--- src/rtl/piano_pkg.sv ---
// Shared definitions for the piano front end: key count, note FSM states and the
// half-period table indexed by key number (key 7 is the highest pitch).
package piano_pkg;

  localparam int unsigned NUM_KEYS = 8;

  typedef enum logic {
    IDLE    = 1'b0,
    PLAYING = 1'b1
  } note_state_t;

  localparam int unsigned NOTE_COUNT [NUM_KEYS] = '{84, 75, 67, 63, 56, 50, 45, 42};

  function automatic int unsigned note_count_max();
    int unsigned m;
    m = 0;
    for (int i = 0; i < NUM_KEYS; i++) begin
      if (NOTE_COUNT[i] > m) m = NOTE_COUNT[i];
    end
    return m;
  endfunction

endpackage

--- src/rtl/piano_key_debounce.sv ---
// One key: 2-flop synchroniser followed by a tick-driven debouncer that flips its
// stable level after DEBOUNCE_SAMPLES consecutive differing samples.
module piano_key_debounce #(
  parameter int unsigned DEBOUNCE_SAMPLES = 4
) (
  input  logic i_clk,
  input  logic i_rst,
  input  logic i_key,
  input  logic i_tick,
  output logic o_stable
);

  localparam int unsigned CNT_W = $clog2(DEBOUNCE_SAMPLES + 1);

  logic [1:0]       r_sync;
  logic             r_stable;
  logic [CNT_W-1:0] r_cnt;

  always_ff @(posedge i_clk or posedge i_rst) begin
    if (i_rst) begin
      r_sync   <= '0;
      r_stable <= 1'b0;
      r_cnt    <= '0;
    end else begin
      r_sync <= {r_sync[0], i_key};
      if (i_tick) begin
        if (r_sync[1] != r_stable) begin
          // The sample that would bring the count to DEBOUNCE_SAMPLES flips instead.
          if (r_cnt == CNT_W'(DEBOUNCE_SAMPLES - 1)) begin
            r_stable <= ~r_stable;
            r_cnt    <= '0;
          end else begin
            r_cnt <= r_cnt + 1'b1;
          end
        end else begin
          r_cnt <= '0;
        end
      end
    end
  end

  assign o_stable = r_stable;

endmodule

--- src/rtl/piano_key_scanner.sv ---
// Key scanner top: sample prescaler, per-key debouncers, highest-key priority select
// and the registered note outputs consumed by the tone generator.
module piano_key_scanner
  import piano_pkg::*;
#(
  parameter int unsigned NUM_KEYS         = 8,
  parameter int unsigned WIDTH_COUNTER    = 10,
  parameter int unsigned SAMPLE_DIV       = 1000,
  parameter int unsigned DEBOUNCE_SAMPLES = 4
) (
  input  logic                     i_clk,
  input  logic                     i_rst,
  input  logic [NUM_KEYS-1:0]      i_keys_in,
  output logic [WIDTH_COUNTER-1:0] o_half_period,
  output logic                     o_note_on,
  output logic [2:0]               o_note_idx,
  output logic                     o_note_change
);

  localparam int unsigned PRESC_W = $clog2(SAMPLE_DIV);

  if (NUM_KEYS != piano_pkg::NUM_KEYS) begin : g_bad_num_keys
    $error("NUM_KEYS must match the note table size");
  end
  if (SAMPLE_DIV < 2) begin : g_bad_sample_div
    $error("SAMPLE_DIV must be at least 2");
  end
  if (DEBOUNCE_SAMPLES < 1) begin : g_bad_debounce
    $error("DEBOUNCE_SAMPLES must be at least 1");
  end
  if (64'(note_count_max()) >= (64'd1 << WIDTH_COUNTER)) begin : g_bad_width
    $error("NOTE_COUNT entry does not fit in WIDTH_COUNTER bits");
  end

  logic [PRESC_W-1:0]       r_presc;
  logic                     w_tick;
  logic [NUM_KEYS-1:0]      w_stable;
  logic                     w_any;
  logic [2:0]               w_sel;
  note_state_t              r_state;
  note_state_t              w_state_d;
  logic                     r_note_on;
  logic [2:0]               r_note_idx;
  logic [WIDTH_COUNTER-1:0] r_half_period;
  logic                     r_note_change;
  logic                     w_on_d;
  logic [2:0]               w_idx_d;
  logic [WIDTH_COUNTER-1:0] w_hp_d;
  logic                     w_change_d;

  assign w_tick = (r_presc == PRESC_W'(SAMPLE_DIV - 1));

  always_ff @(posedge i_clk or posedge i_rst) begin
    if (i_rst) begin
      r_presc <= '0;
    end else if (w_tick) begin
      r_presc <= '0;
    end else begin
      r_presc <= r_presc + 1'b1;
    end
  end

  for (genvar g = 0; g < NUM_KEYS; g++) begin : g_key
    piano_key_debounce #(
      .DEBOUNCE_SAMPLES(DEBOUNCE_SAMPLES)
    ) u_debounce (
      .i_clk   (i_clk),
      .i_rst   (i_rst),
      .i_key   (i_keys_in[g]),
      .i_tick  (w_tick),
      .o_stable(w_stable[g])
    );
  end

  // Ascending scan: the last pressed key seen is the highest one.
  always_comb begin
    w_any = |w_stable;
    w_sel = '0;
    for (int i = 0; i < NUM_KEYS; i++) begin
      if (w_stable[i]) w_sel = 3'(i);
    end
  end

  always_comb begin
    w_state_d = r_state;
    case (r_state)
      IDLE:    if (w_any)  w_state_d = PLAYING;
      PLAYING: if (!w_any) w_state_d = IDLE;
      default: w_state_d = IDLE;
    endcase
    w_on_d     = (w_state_d == PLAYING);
    w_idx_d    = w_on_d ? w_sel : 3'd0;
    w_hp_d     = w_on_d ? WIDTH_COUNTER'(NOTE_COUNT[w_sel]) : '0;
    w_change_d = (w_on_d != r_note_on) || (w_idx_d != r_note_idx);
  end

  always_ff @(posedge i_clk or posedge i_rst) begin
    if (i_rst) begin
      r_state       <= IDLE;
      r_note_on     <= 1'b0;
      r_note_idx    <= '0;
      r_half_period <= '0;
      r_note_change <= 1'b0;
    end else begin
      r_state       <= w_state_d;
      r_note_on     <= w_on_d;
      r_note_idx    <= w_idx_d;
      r_half_period <= w_hp_d;
      r_note_change <= w_change_d;
    end
  end

  assign o_half_period = r_half_period;
  assign o_note_on     = r_note_on;
  assign o_note_idx    = r_note_idx;
  assign o_note_change = r_note_change;

endmodule

--- config.mk ---
export PLATFORM = asap7
export DESIGN_NAME = piano_key_scanner
export DESIGN_NICKNAME = d
export VERILOG_FILES = /design/src/rtl/piano_pkg.sv /design/src/rtl/piano_key_debounce.sv /design/src/rtl/piano_key_scanner.sv
export SDC_FILE = /design/constraint.sdc
export NUM_CORES = 1
export LEC_CHECK = 0
export BUFFER_PORTS_ARGS = -buffer_cell BUFx2_ASAP7_75t_R
export CAP_MARGIN = 25
export CORE_ASPECT_RATIO = 0.8
export CORE_MARGIN = 1
export CORE_UTILIZATION = 36
export CORNER = WC
export CTS_BUF_LIST = BUFx8_ASAP7_75t_R
export DETAILED_ROUTE_END_ITERATION = 6
export PLACE_DENSITY = 0.53
export SYNTH_ARGS = -nofsm -noshare
export SYNTH_HDL_FRONTEND = slang
export SYNTH_SLANG_ARGS = --single-unit
--- constraint.sdc ---
# times in ps, capacitances in fF
create_clock -name i_clk -period 520 [get_ports i_clk]
set_clock_uncertainty 10 [all_clocks]
set_input_delay 26 -clock i_clk [delete_from_list [all_inputs] [get_ports i_clk]]
set_output_delay 26 -clock i_clk [all_outputs]
set_load 5 [all_outputs]
==> results.md, run 1 <==
* Status: finished clean
* Type of origin of the critical path: register
* Initial DRT Pass Iterations at 2
* Num CTS Buffers at 9
* Area of the multi-input gates at ~17 um2
* Row Count at 37
* Share of layout cells above drive strength 1 at a little under 30%
* Worst path arrival time at approximately 540 ps
* M4 wire length at between 40 and 50 um
* Register share of total power at approximately two fifths
* Buf/Inv on CP at 1
* Final total power at between 0.15 and 0.2 mW
* Seq/Total Area, Yosys at between 50% and 60%
* IR drop worst, VDD at between 0.8 and 0.9 mV
* Kind of critical path: reg2reg
* CTS H-tree depth at 3
* Mapped cell area at around 48 um2
* CTS tree: built
* Sw power at between 0.05 and 0.06 mW
* Yosys cell types at 32
* Post-DRT Antenna Nets at 0
* GRT Total Usage at 5.356%
* Vias in the first global route at roughly 2,800
* Max_cap viols at 0
* Via count at around 3,000
* Fmax at 2.091 GHz
* CTS Hold Bufs at 25
* Commonest non-fill, non-tap cells in the layout: 70 x DFFASRHQNx1, 70 x TIEHIx1, 54 x BUFx2
* Worst reg-to-reg setup slack at about 42 ps
* GP Congestion at between 0.5 and 0.6
* Final Hold Fails at 0
* Worst path cell trace: OR4x1 -> OR4x2 -> BUFx2 -> AO21x1 -> AO21x1
* Remaining DRCs at 0
* Slowest stage delay, CP at around 140 ps
* Register Area at approximately 27 um2
* Clk sinks at 70
* Initial DRC count at 55
* Total core area at 127.9 um2
* Placed cell areas at approximately 54 um2
* Post-route worst setup slack at roughly 42 ps
* Leakage at between 600 and 700 nW
* CTS root buf: BUFx8
* Asr flop ratio synth at 100.0%
* Die Span X at 14.87 um
* Final setup vio count at 0
* DR WL M3 at ~340 um
* FF+latch count, synth at 70
* Clock power frac at a little over half
* R2R depth at 5
* Die Ht at approximately 12 um
* Effective utilization at floorplan at 37.31%
* Remaining Overflow, GRT at 0
* Detailed Place HPWL at just over 500 um
* Largest net degree at the start of global routing at 51
* Reg2Reg Launch Point: r_presc[6]
* CP Capture Type: register
* Filler cells at 668
* Actual slew at the worst max-slew pin at 228.4 ps
* Die area at approximately 180 um2
* Sum Neg Setup Slack at 0 ps
* Hold crit path type: in2reg
* Area Growth Syn to Fin at 21.45%
* Tmin final at approximately 480 ps
* Post-Route WL at ~740 um
* Critical path required time at approximately 580 ps
* CP max FO at 32
* PD cells at 3307 nW/um2
* Ys Warns at 1
* DRT M2 WL at 329 um
* Reg2reg end: g_key[3].u_debounce.r_cnt[1]
* Clk pin slew, worst setup/hold paths at 23 ps
* Max Slew Vio Count at 0
* Antenna Diode Count at 0
* Period utilization at 91.95%
* Pre-CTS setup slack at about 43 ps
* Slowest CP cell: OR4x2
* Top FF cell, synth: DFFASRHQNx1
* Clock Latency Late Sink at between 70 and 80 ps
* Post_cts resized at 0
* PortBufs at 21
* Clock Tree Buf Depth at 2
* Number of I/O pins at 25
* RSZ-0062 raised after global routing: false
* CP top delay family: simple AND/OR/NAND/NOR gates
* Switching share of power at approximately 28%
* Fin area at a little under 60 um2
* First-pass GRT wire length at roughly 1.3 mm
* Combinational Power Share at under 10%
* Post-DR vias/cell at between 6 and 7
* Wire per inst at approximately 1.5 um
* Hold path depth at 4
* Hold path startpoint: i_keys_in[6]
* Syn_area_per_cell at 0.1585 um2
* Most used cell, CP: AO21x1
* Hold worst-path end: g_key[6].u_debounce.r_sync[0]
* Postcts setup bufs at 0
* Synth Instances at about 300
* Slew HR at between 20 and 30%
* Net count, final at approximately 430
* Int Pwr at ~0.14 mW
## per-stage QoR
step                hold WS (ps)  cells  util, %
floorplan                 -2.857    372        -
global placement           22.73    460    42.17
detailed placement         22.91    460    42.17
CTS                        14.03    501    45.32
global route               13.75    501    45.32
finish                     17.84    501    45.32
## Yosys cell counts, types with 2 or more instances
master	instances	area share [%]
NOR3x1	4	1.3
AND2x2	11	2.0
XOR2x2	9	3.0
XNOR2x2	4	1.3
NOR2x1	8	1.5
BUFx2	12	1.8
OR4x1	10	2.1
OR3x1	9	1.7
INVx1	50	4.6
BUFx6f	2	0.61
OAI21x1	7	1.7
AND3x1	15	2.8
BUFx3	3	0.55
NAND2x1	5	0.92
AND5x1	9	2.2
OA21x2	24	5.1
AO22x1	2	0.55
DFFASRHQNx1	70	56
AO21x1	16	2.9
AOI21x1	8	2.0
AND4x1	11	2.4
OA211x2	2	0.49
## routing by layer
| layer | up-vias | GRT usage (%) | share of wire (%) |
|---|---|---|---|
| M1 | 1186 | - | - |
| M2 | 1700 | 11.67 | 44 |
| M3 | 118 | 10.16 | 46 |
| M4 | 27 | 2.557 | 6.6 |
| M5 | 0 | 2.038 | 3.0 |
| M6 | 0 | 0 | 0 |
| M7 | - | 0 | 0 |
## cell type report
cell class	instances	area share, %
clock buffers	10	3.020
repair buffers	56	7.197
flip-flops and latches	70	45.80
tie cells	73	5.511
inverters	50	3.825
clock inverters	6	0.7801
multi-input cells	162	30.15
well taps	74	3.724
## cells by family (layout without fill, tap and decap cells)
| family | count (synthesis) | after routing | share of synthesized area, % |
|---|---|---|---|
| other cells | 2 | 73 | 0.1834 |
| flops | 70 | 70 | 55.62 |
| simple gates | 84 | 84 | 17.33 |
| xor+xnor | 13 | 13 | 4.370 |
| compound gates | 65 | 65 | 14.91 |
| buf+inv | 67 | 122 | 7.579 |
## registers in the layout (all words and copies together), names as in the netlist
signal / cells
g_key.u_debounce.o_stable: 8
g_key.u_debounce.r_cnt: 24
g_key.u_debounce.r_sync: 16
o_half_period: 7
o_note_change: 1
o_note_idx: 3
o_note_on: 1
r_presc: 10
## worst reg2reg max path: cells and delay by family, from the launching register on
family | cells | stage delay, ps
compound gates | 2 | 66
flops | 1 | 115
buf+inv | 1 | 66
simple gates | 2 | 215
## power groups by stage
stage | registers, mW | clock network, mW | logic, mW
final | 0.0785 | 0.100 | 0.0127
after global placement | 0.0803 | 0 | 0.0101
after floorplan | 0.0803 | 0 | 0.00854
after detailed placement | 0.0803 | 0 | 0.0102
after CTS | 0.0786 | 0.103 | 0.0126
after global routing | 0.0786 | 0.107 | 0.0136
## worst max-delay path by stage
| stage | from | end | slack [ps] | depth (start not counted) |
|---|---|---|---|---|
| 6_report | r_presc[6] | g_key[3].u_debounce.r_cnt[1] | 42 | 5 |
| 5_1_grt | r_presc[6] | g_key[3].u_debounce.r_cnt[1] | 31 | 5 |
| 4_1_cts | r_presc[6] | g_key[3].u_debounce.r_cnt[1] | 41 | 5 |
| 3_5_place_dp | r_presc[6] | g_key[3].u_debounce.r_cnt[1] | 43 | 5 |
| 3_3_place_gp | r_presc[6] | g_key[3].u_debounce.r_cnt[1] | 49 | 5 |
| 2_1_floorplan | r_presc[5] | g_key[5].u_debounce.o_stable | 79 | 5 |
(Power assumes the default switching activity.)
==> run 2: changes to the inputs <==
--- a/config.mk
+++ b/config.mk
@@ -9,5 +9,5 @@
 export CAP_MARGIN = 25
 export CORE_ASPECT_RATIO = 0.8
-export CORE_MARGIN = 1
+export CORE_MARGIN = 2
 export CORE_UTILIZATION = 36
 export CORNER = WC
==> constraint.sdc (replaced) <==
# times in ps, capacitances in fF
create_clock -name i_clk -period 520 [get_ports i_clk]
set_clock_uncertainty 10 [all_clocks]
set_input_delay 104 -clock i_clk [delete_from_list [all_inputs] [get_ports i_clk]]
set_output_delay 104 -clock i_clk [all_outputs]
set_load 5 [all_outputs]
==> run 2 against run 1 <==
Cell count is 5.4% lower. Die area is 32% higher. Combinational power is 18% lower. Register-to-register slack better by 18 ps. Count of clock-buffer cells in the layout stayed put. Critical path depth stayed put. Power is 3.1% lower. Sequential power hardly changed. Global-route usage is 1.4 points lower. Critical path type unchanged. Largest cell class unchanged.
==> results.md, run 2 (same netlist as run 1, synthesis figures left out) <==
* Status: finished clean
* Sw power at 0.05114 mW (-5.6%)
* Area Growth Syn to Fin at 17.30%
* Worst Setup SP: r_presc[8]
* Fin area at 55.96 um2 (-3.4%)
* Filler cells at 640 (-4.2%)
* GRT Total Usage at 3.989% (-1.4 points)
* Type of origin of the critical path: register
* Tmin final at 460.1 ps (-18.04 ps)
* Number of I/O pins at 25 (unchanged)
* Post-DR vias/cell at 6.065 (+0.26%)
* Slew HR at 46.17% (+18 points)
* Post-Route WL at 753 um (+1.3%)
* Combinational Power Share at 5.6% (-1.0 points)
* Critical path required time at 550 ps (-29 ps)
* Leakage at 591.4 nW (-4.4%)
* Die area at 241.2 um2 (+32%)
* Net count, final at 406 (-6.0%)
* Hold crit path type: in2reg
* First-pass GRT wire length at 1.267 mm (+0.64%)
* Via count at 2,875 (-5.1%)
* Total core area at 127.9 um2 (unchanged)
* Fmax at 2.173 GHz (+3.9%)
* Reg2Reg Launch Point: r_presc[8]
* Pre-CTS setup slack at 65.72 ps (+23.17 ps)
* Effective utilization at floorplan at 37.31% (unchanged)
* CTS Hold Bufs at 0 (-100%)
* CTS H-tree depth at 3 (unchanged)
* Antenna Diode Count at 0 (unchanged)
* Remaining Overflow, GRT at 0 (unchanged)
* Final setup vio count at 0 (unchanged)
* DR WL M3 at 344 um (+0.88%)
* Top reg by flops: g_key.u_debounce.r_cnt
* Kind of critical path: reg2reg
* Worst reg-to-reg setup slack at 60 ps (+18 ps)
* Largest net degree at the start of global routing at 38 (-25%)
* Share of layout cells above drive strength 1 at 24.00% (-5.0 points)
* Dpl cells at 459 (-0.22%)
* GP Congestion at 0.5251 (+2.2%)
* Placed cell areas at 53.87 um2 (about the same)
* Row Count at 37 (unchanged)
* Post_cts resized at 0 (unchanged)
* Max Slew Vio Count at 0 (unchanged)
* Clk sinks at 70 (unchanged)
* RSZ-0062 raised after global routing: false
* Max reg flops at 24 (unchanged)
* M4 wire length at 48 um (-2.0%)
* Post-route worst setup slack at 59.89 ps (+18.04 ps)
* Vias in the first global route at 2,663 (-5.7%)
* PD cells at 3318 nW/um2 (+0.34%)
* R2R depth at 5 (unchanged)
* Post-DRT Antenna Nets at 0 (unchanged)
* Detailed Place HPWL at 533.7 um (+4.9%)
* Register share of total power at 42.3% (+1.3 points)
* Initial DRC count at 66 (+20%)
* PortBufs at 21 (unchanged)
* Period utilization at 88.48% (-3.5 points)
* CTS tree: built
* Int Pwr at 0.1339 mW (-2.1%)
* Switching share of power at 27.55% (-0.74 points)
* Die Ht at 14.30 um (+16%)
* Top routing layer in use: M5
* Clock power frac at 52.1% (-0.3 points)
* Remaining DRCs at 0 (unchanged)
* Wire per inst at 1.589 um (+7.1%)
* Hold path depth at 1 (-3)
* Die Span X at 16.87 um (+13%)
* Biggest regs: g_key.u_debounce.r_cnt (24), g_key.u_debounce.r_sync (16), r_presc (10)
* Sum Neg Setup Slack at 0 ps (unchanged)
* CP Capture Point: g_key[6].u_debounce.o_stable
* CP Capture Type: register
* Clock Tree Buf Depth at 2 (unchanged)
* Postcts setup bufs at 0 (unchanged)
* Max_cap viols at 0 (unchanged)
* Clock Latency Late Sink at 75 ps (about the same)
* IR drop worst, VDD at 1.401 mV (+56%)
* Worst path arrival time at 490 ps (-47 ps)
* CTS root buf: BUFx8
* Reg2reg end: g_key[6].u_debounce.o_stable
* Finished Core Util at 43.77% (-1.6 points)
* Final Hold Fails at 0 (unchanged)
* Layout Cells excl Fill at 474 (-5.4%)
* Clk pin slew, worst setup/hold paths at 23 ps (about the same)
* Num CTS Buffers at 9 (unchanged)
* CP max FO at 34 (+6.3%)
* DRT M2 WL at 342 um (+4.0%)
* Initial DRT Pass Iterations at 2 (unchanged)
* Actual slew at the worst max-slew pin at 172.3 ps (-56.18 ps)
* Commonest non-fill, non-tap cells in the layout: 70 x DFFASRHQNx1, 70 x TIEHIx1, 51 x INVx1
## run 2: changes by cell type in the layout (fill, tap and decap cells not counted)
cell / before / now
BUFx5: 0 / 2
INVx2: 1 / 0
BUFx3: 1 / 2
INVx1: 50 / 51
INVx5: 1 / 0
BUFx6f: 1 / 0
BUFx2: 54 / 26
## run 2: through the flow
stage / power (mW) / hold WS [ps]
after detailed placement: 0.09063 / 57.81
after global routing: 0.1940 / 11.94
final: 0.1857 / 18.21
after floorplan: 0.08884 / 57.23
after global placement: 0.09061 / 57.38
after CTS: 0.1889 / 15.54
## run 2: worst min path at each step
stage	start	endpoint	slack, ps
global route	i_keys_in[3]	g_key[3].u_debounce.r_sync[0]	12
floorplan	g_key[0].u_debounce.r_sync[0]	g_key[0].u_debounce.r_sync[1]	57
CTS	i_keys_in[1]	g_key[1].u_debounce.r_sync[0]	16
finish	i_keys_in[5]	g_key[5].u_debounce.r_sync[0]	18
detailed placement	g_key[5].u_debounce.r_sync[0]	g_key[5].u_debounce.r_sync[1]	58
global placement	g_key[0].u_debounce.r_sync[0]	g_key[0].u_debounce.r_sync[1]	57
## run 2: area by class of cell
cell class	count	area (um2)	share of cell area [%]
flip-flops and latches	70	26.54	47.42
multi-input cells	162	17.47	31.21
tie cells	73	3.193	5.706
repair buffers	30	2.304	4.117
inverters	50	2.216	3.960
well taps	74	2.158	3.856
clock buffers	10	1.750	3.127
clock inverters	5	0.3353	0.5993
## run 2: per-layer routing
layer | global-route usage, % | vias to the layer above
M1 | - | 1133
M2 | 9.366 | 1632
M3 | 7.085 | 90
M4 | 2.005 | 20
M5 | 1.227 | 0
M6 | 0 | 0
M7 | 0 | -
## run 2: worst max-delay path, stage by stage (launching register included)
cell and delay [ps]:
DFFASRHQNx1 111, OR4x1 78, OR4x2 70, BUFx5 60, OR4x1 69, AOI21x1 19
## run 2: power by group through the flow
stage / combinational (mW) / clock (mW) / sequential (mW)
after floorplan: 0.00854 / 0 / 0.0803
after global placement: 0.0103 / 0 / 0.0803
after detailed placement: 0.0103 / 0 / 0.0803
after CTS: 0.0103 / 0.100 / 0.0786
after global routing: 0.0112 / 0.104 / 0.0786
final: 0.0104 / 0.0968 / 0.0786
==> run 3: changes to the inputs <==
ABC_AREA = 1   (was not set)
GPL_TIMING_DRIVEN = 0   (was not set)
==> run 3 against run 2 <==
Clock power up 9.5%. Cell count rose by 3.0%. Routed wire length up 1.1%. Core utilization grew 0.50 points. Worst setup slack gained 45 ps. Register-to-register slack gained 45 ps. Power rose by 5.9%. First-iteration DRC count is 42% lower. Die area grew 1.9%.
==> results.md, run 3 <==
* Initial DRT Pass Iterations at 3 (+1)
* GP Congestion at 0.5386 (+2.6%)
* Detailed Place HPWL at 566.1 um (+6.1%)
* CTS root buf: BUFx8
* Area Growth Syn to Fin at 20.33%
* CTS Hold Bufs at 0 (unchanged)
* M2 usage at 10.11% (+0.74 points)
* Final total power at 0.1966 mW (+5.9%)
* Type of origin of the critical path: register
* CP max FO at 10 (-71%)
* Largest net degree at the start of global routing at 23 (-39%)
* Seq/Total Area, Yosys at 54.25% (-1.4 points)
* Total core area at 133.0 um2 (+4.0%)
* Die Span X at 17.03 um (+0.96%)
* Sw power at 0.05790 mW (+13%)
* Top FF cell, synth: DFFASRHQNx1
* Filler cells at 675 (+5.5%)
* Post-Route WL at 761 um (+1.1%)
* Die area at 245.7 um2 (+1.9%)
* Synth Instances at 301 (unchanged)
* Tmin final at 415.2 ps (-44.90 ps)
* Number of I/O pins at 25 (unchanged)
* Final setup vio count at 0 (unchanged)
* Row Count at 38 (+2.7%)
* CTS tree: built
* Share of layout cells above drive strength 1 at 26.94% (+2.9 points)
* Switching share of power at 29.45% (+1.9 points)
* Postcts setup bufs at 0 (unchanged)
* Area contributors post-synth: DFFASRHQNx1 54%, XOR2x2 6.6%, NOR2x1 5.7%, NAND2x1 4.1%, INVx1 3.5%
* Max_cap viols at 0 (unchanged)
* Ys Warns at 1 (unchanged)
* Biggest regs: g_key.u_debounce.r_cnt (24), g_key.u_debounce.r_sync (16), r_presc (10)
* Initial DRC count at 38 (-42%)
* Count leader, synth: DFFASRHQNx1
* Clock power frac at 53.7% (+1.6 points)
* Post-route worst setup slack at 104.8 ps (+44.90 ps)
* Leakage at 657.8 nW (+11%)
* Pre-CTS setup slack at 109.1 ps (+43.41 ps)
* Clock Tree Buf Depth at 2 (unchanged)
* Yosys cell types at 27 (-16%)
* Worst path cell trace: NOR2x2 -> AND3x1 -> AND3x1 -> BUFx6f -> BUFx12f -> NAND2x1 -> XOR2x2
* FF+latch count, synth at 70 (unchanged)
* M3 Use GR at 7.039% (-0.046 points)
* GR peak layer: M2
* Fmax at 2.408 GHz (+11%)
* Commonest cells in the netlist: 70 x DFFASRHQNx1, 39 x INVx1, 32 x NOR2x1
* Period utilization at 79.85% (-8.6 points)
* Max reg flops at 24 (unchanged)
* PortBufs at 21 (unchanged)
* Syn_area_per_cell at 0.1625 um2 (+2.5%)
* Vias in the first global route at 2,589 (-2.8%)
* Kind of critical path: reg2reg
* Clk pin slew, worst setup/hold paths at 25 ps (+2 ps)
* M4 GRT Util at 1.946% (-0.059 points)
* Slew HR at 64.47% (+18 points)
* Post-DRT Antenna Nets at 0 (unchanged)
* PD cells at 3340 nW/um2 (+0.67%)
* Clk sinks at 70 (unchanged)
* Mapped cell area at 48.92 um2 (+2.5%)
* Status: finished clean
* CP Capture Type: register
* Clock Latency Late Sink at 76 ps (about the same)
* Top-area cell type share of the netlist area at 54.25% (-1.4 points)
* Effective utilization at floorplan at 36.79% (-0.53 points)
* Remaining Overflow, GRT at 0 (unchanged)
* GRT Total Usage at 4.070% (+0.081 points)
* Post_cts resized at 0 (unchanged)
* First-pass GRT wire length at 1.279 mm (+0.95%)
* Most used cell, CP: AND3x1
* Via count at 2,715 (-5.6%)
* Antenna Diode Count at 0 (unchanged)
* Int Pwr at 0.1380 mW (+3.1%)
* Slowest CP cell: DFFASRHQNx1
* Max Slew Vio Count at 0 (unchanged)
* CTS H-tree depth at 3 (unchanged)
* CP top delay family: simple AND/OR/NAND/NOR gates
* Actual slew at the worst max-slew pin at 113.7 ps (-58.56 ps)
* Net count, final at 417 (+2.7%)
* Wire per inst at 1.559 um (-1.8%)
* Post-DR vias/cell at 5.564 (-8.3%)
* Worst path arrival time at 451 ps (-39 ps)
* Sum Neg Setup Slack at 0 ps (unchanged)
* Die Ht at 14.43 um (+0.91%)
* Num CTS Buffers at 9 (unchanged)
* Top reg by flops: g_key.u_debounce.r_cnt
* Yosys top cell by area: DFFASRHQNx1
* Asr flop ratio synth at 100.0% (unchanged)
* RSZ-0062 raised after global routing: false
* Commonest non-fill, non-tap cells in the layout: 70 x DFFASRHQNx1, 70 x TIEHIx1, 38 x INVx1
* Critical path required time at 556 ps (+6 ps)
* Buf/Inv on CP at 2 (+1)
* Slowest stage delay, CP at 121 ps (+10 ps)
* Remaining DRCs at 0 (unchanged)
* IR drop worst, VDD at 1.429 mV (+2.0%)
* Hold crit path type: in2reg
* WHS at 16.83 ps (-1.381 ps)
* Register share of total power at 39.8% (-2.5 points)
* Combinational Power Share at 6.4% (+0.8 points)
* Final Hold Fails at 0 (unchanged)
-- run 3: cell count changes after synthesis, moves of 4 or more --
cell	before	now
INVx1	50	39
AND4x1	11	0
AND5x1	9	0
OR3x1	9	4
OA21x2	24	9
NAND2x1	5	23
AOI21x1	8	13
XNOR2x2	4	0
NOR2x1	8	32
XOR2x2	9	20
NOR2x2	0	10
BUFx2	12	4
-- run 3: worst paths after layout --
kind	slack (ps)	cells after the start	endpoint	startpoint
max	105	7	g_key[1].u_debounce.o_stable	r_presc[5]
min reg2reg	57	1	g_key[1].u_debounce.r_sync[1]	g_key[1].u_debounce.r_sync[0]
max in group asynchronous	343	4	g_key[7].u_debounce.r_sync[0]	i_rst
min	17	1	g_key[3].u_debounce.r_sync[0]	i_keys_in[3]
min in group asynchronous	30	2	g_key[2].u_debounce.r_sync[1]	i_rst
max reg2reg	105	7	g_key[1].u_debounce.o_stable	r_presc[5]
-- run 3: worst register-to-register path, stage delays in order, from the launching register on --
cell         delay, ps
DFFASRHQNx1        121
NOR2x2              33
AND3x1              42
AND3x1              40
BUFx6f              37
BUFx12f             37
NAND2x1             18
XOR2x2              48
-- run 3: power by group through the flow --
stage,sequential (mW),combinational [mW],clock [mW]
floorplan,0.0802,0.00950,0
global placement,0.0803,0.0112,0
detailed placement,0.0801,0.0127,0
CTS,0.0783,0.0127,0.108
global route,0.0783,0.0137,0.112
finish,0.0783,0.0127,0.106
-- run 3: cell type report --
type / count / area [um2] / share of cell area [%]
Buffer: 11 / 1.545 / 2.626
Clock buffer: 10 / 1.750 / 2.973
Clock inverter: 6 / 0.5540 / 0.9413
Inverter: 42 / 1.954 / 3.319
Multi-Input combinational cell: 176 / 18.82 / 31.98
Sequential cell: 70 / 26.54 / 45.08
Tap cell: 76 / 2.216 / 3.765
Tie cell: 73 / 3.193 / 5.425
Timing Repair Buffer: 24 / 2.289 / 3.889
-- run 3: layer usage --
layer	up-vias	wire length, um
M7	-	0
M2	1534	358
M6	0	0
M1	1073	-
M5	0	11
M4	24	53
M3	84	337
-- run 3: stage by stage --
| step | std cells | area, um2 | utilization, % |
|---|---|---|---|
| floorplan | 372 | 52.02 | - |
| global placement | 469 | 55.77 | 41.94 |
| detailed placement | 472 | 56.56 | 42.53 |
| CTS | 488 | 58.86 | 44.27 |
| global route | 488 | 58.86 | 44.27 |
| finish | 488 | 58.86 | 44.27 |
-- run 3: cell families after synthesis --
logic type	Yosys count	synth area share [%]
xor+xnor	21	6.915
other cells	2	0.1788
buf+inv	53	7.094
simple gates	116	23.31
compound gates	39	8.256
flops	70	54.25
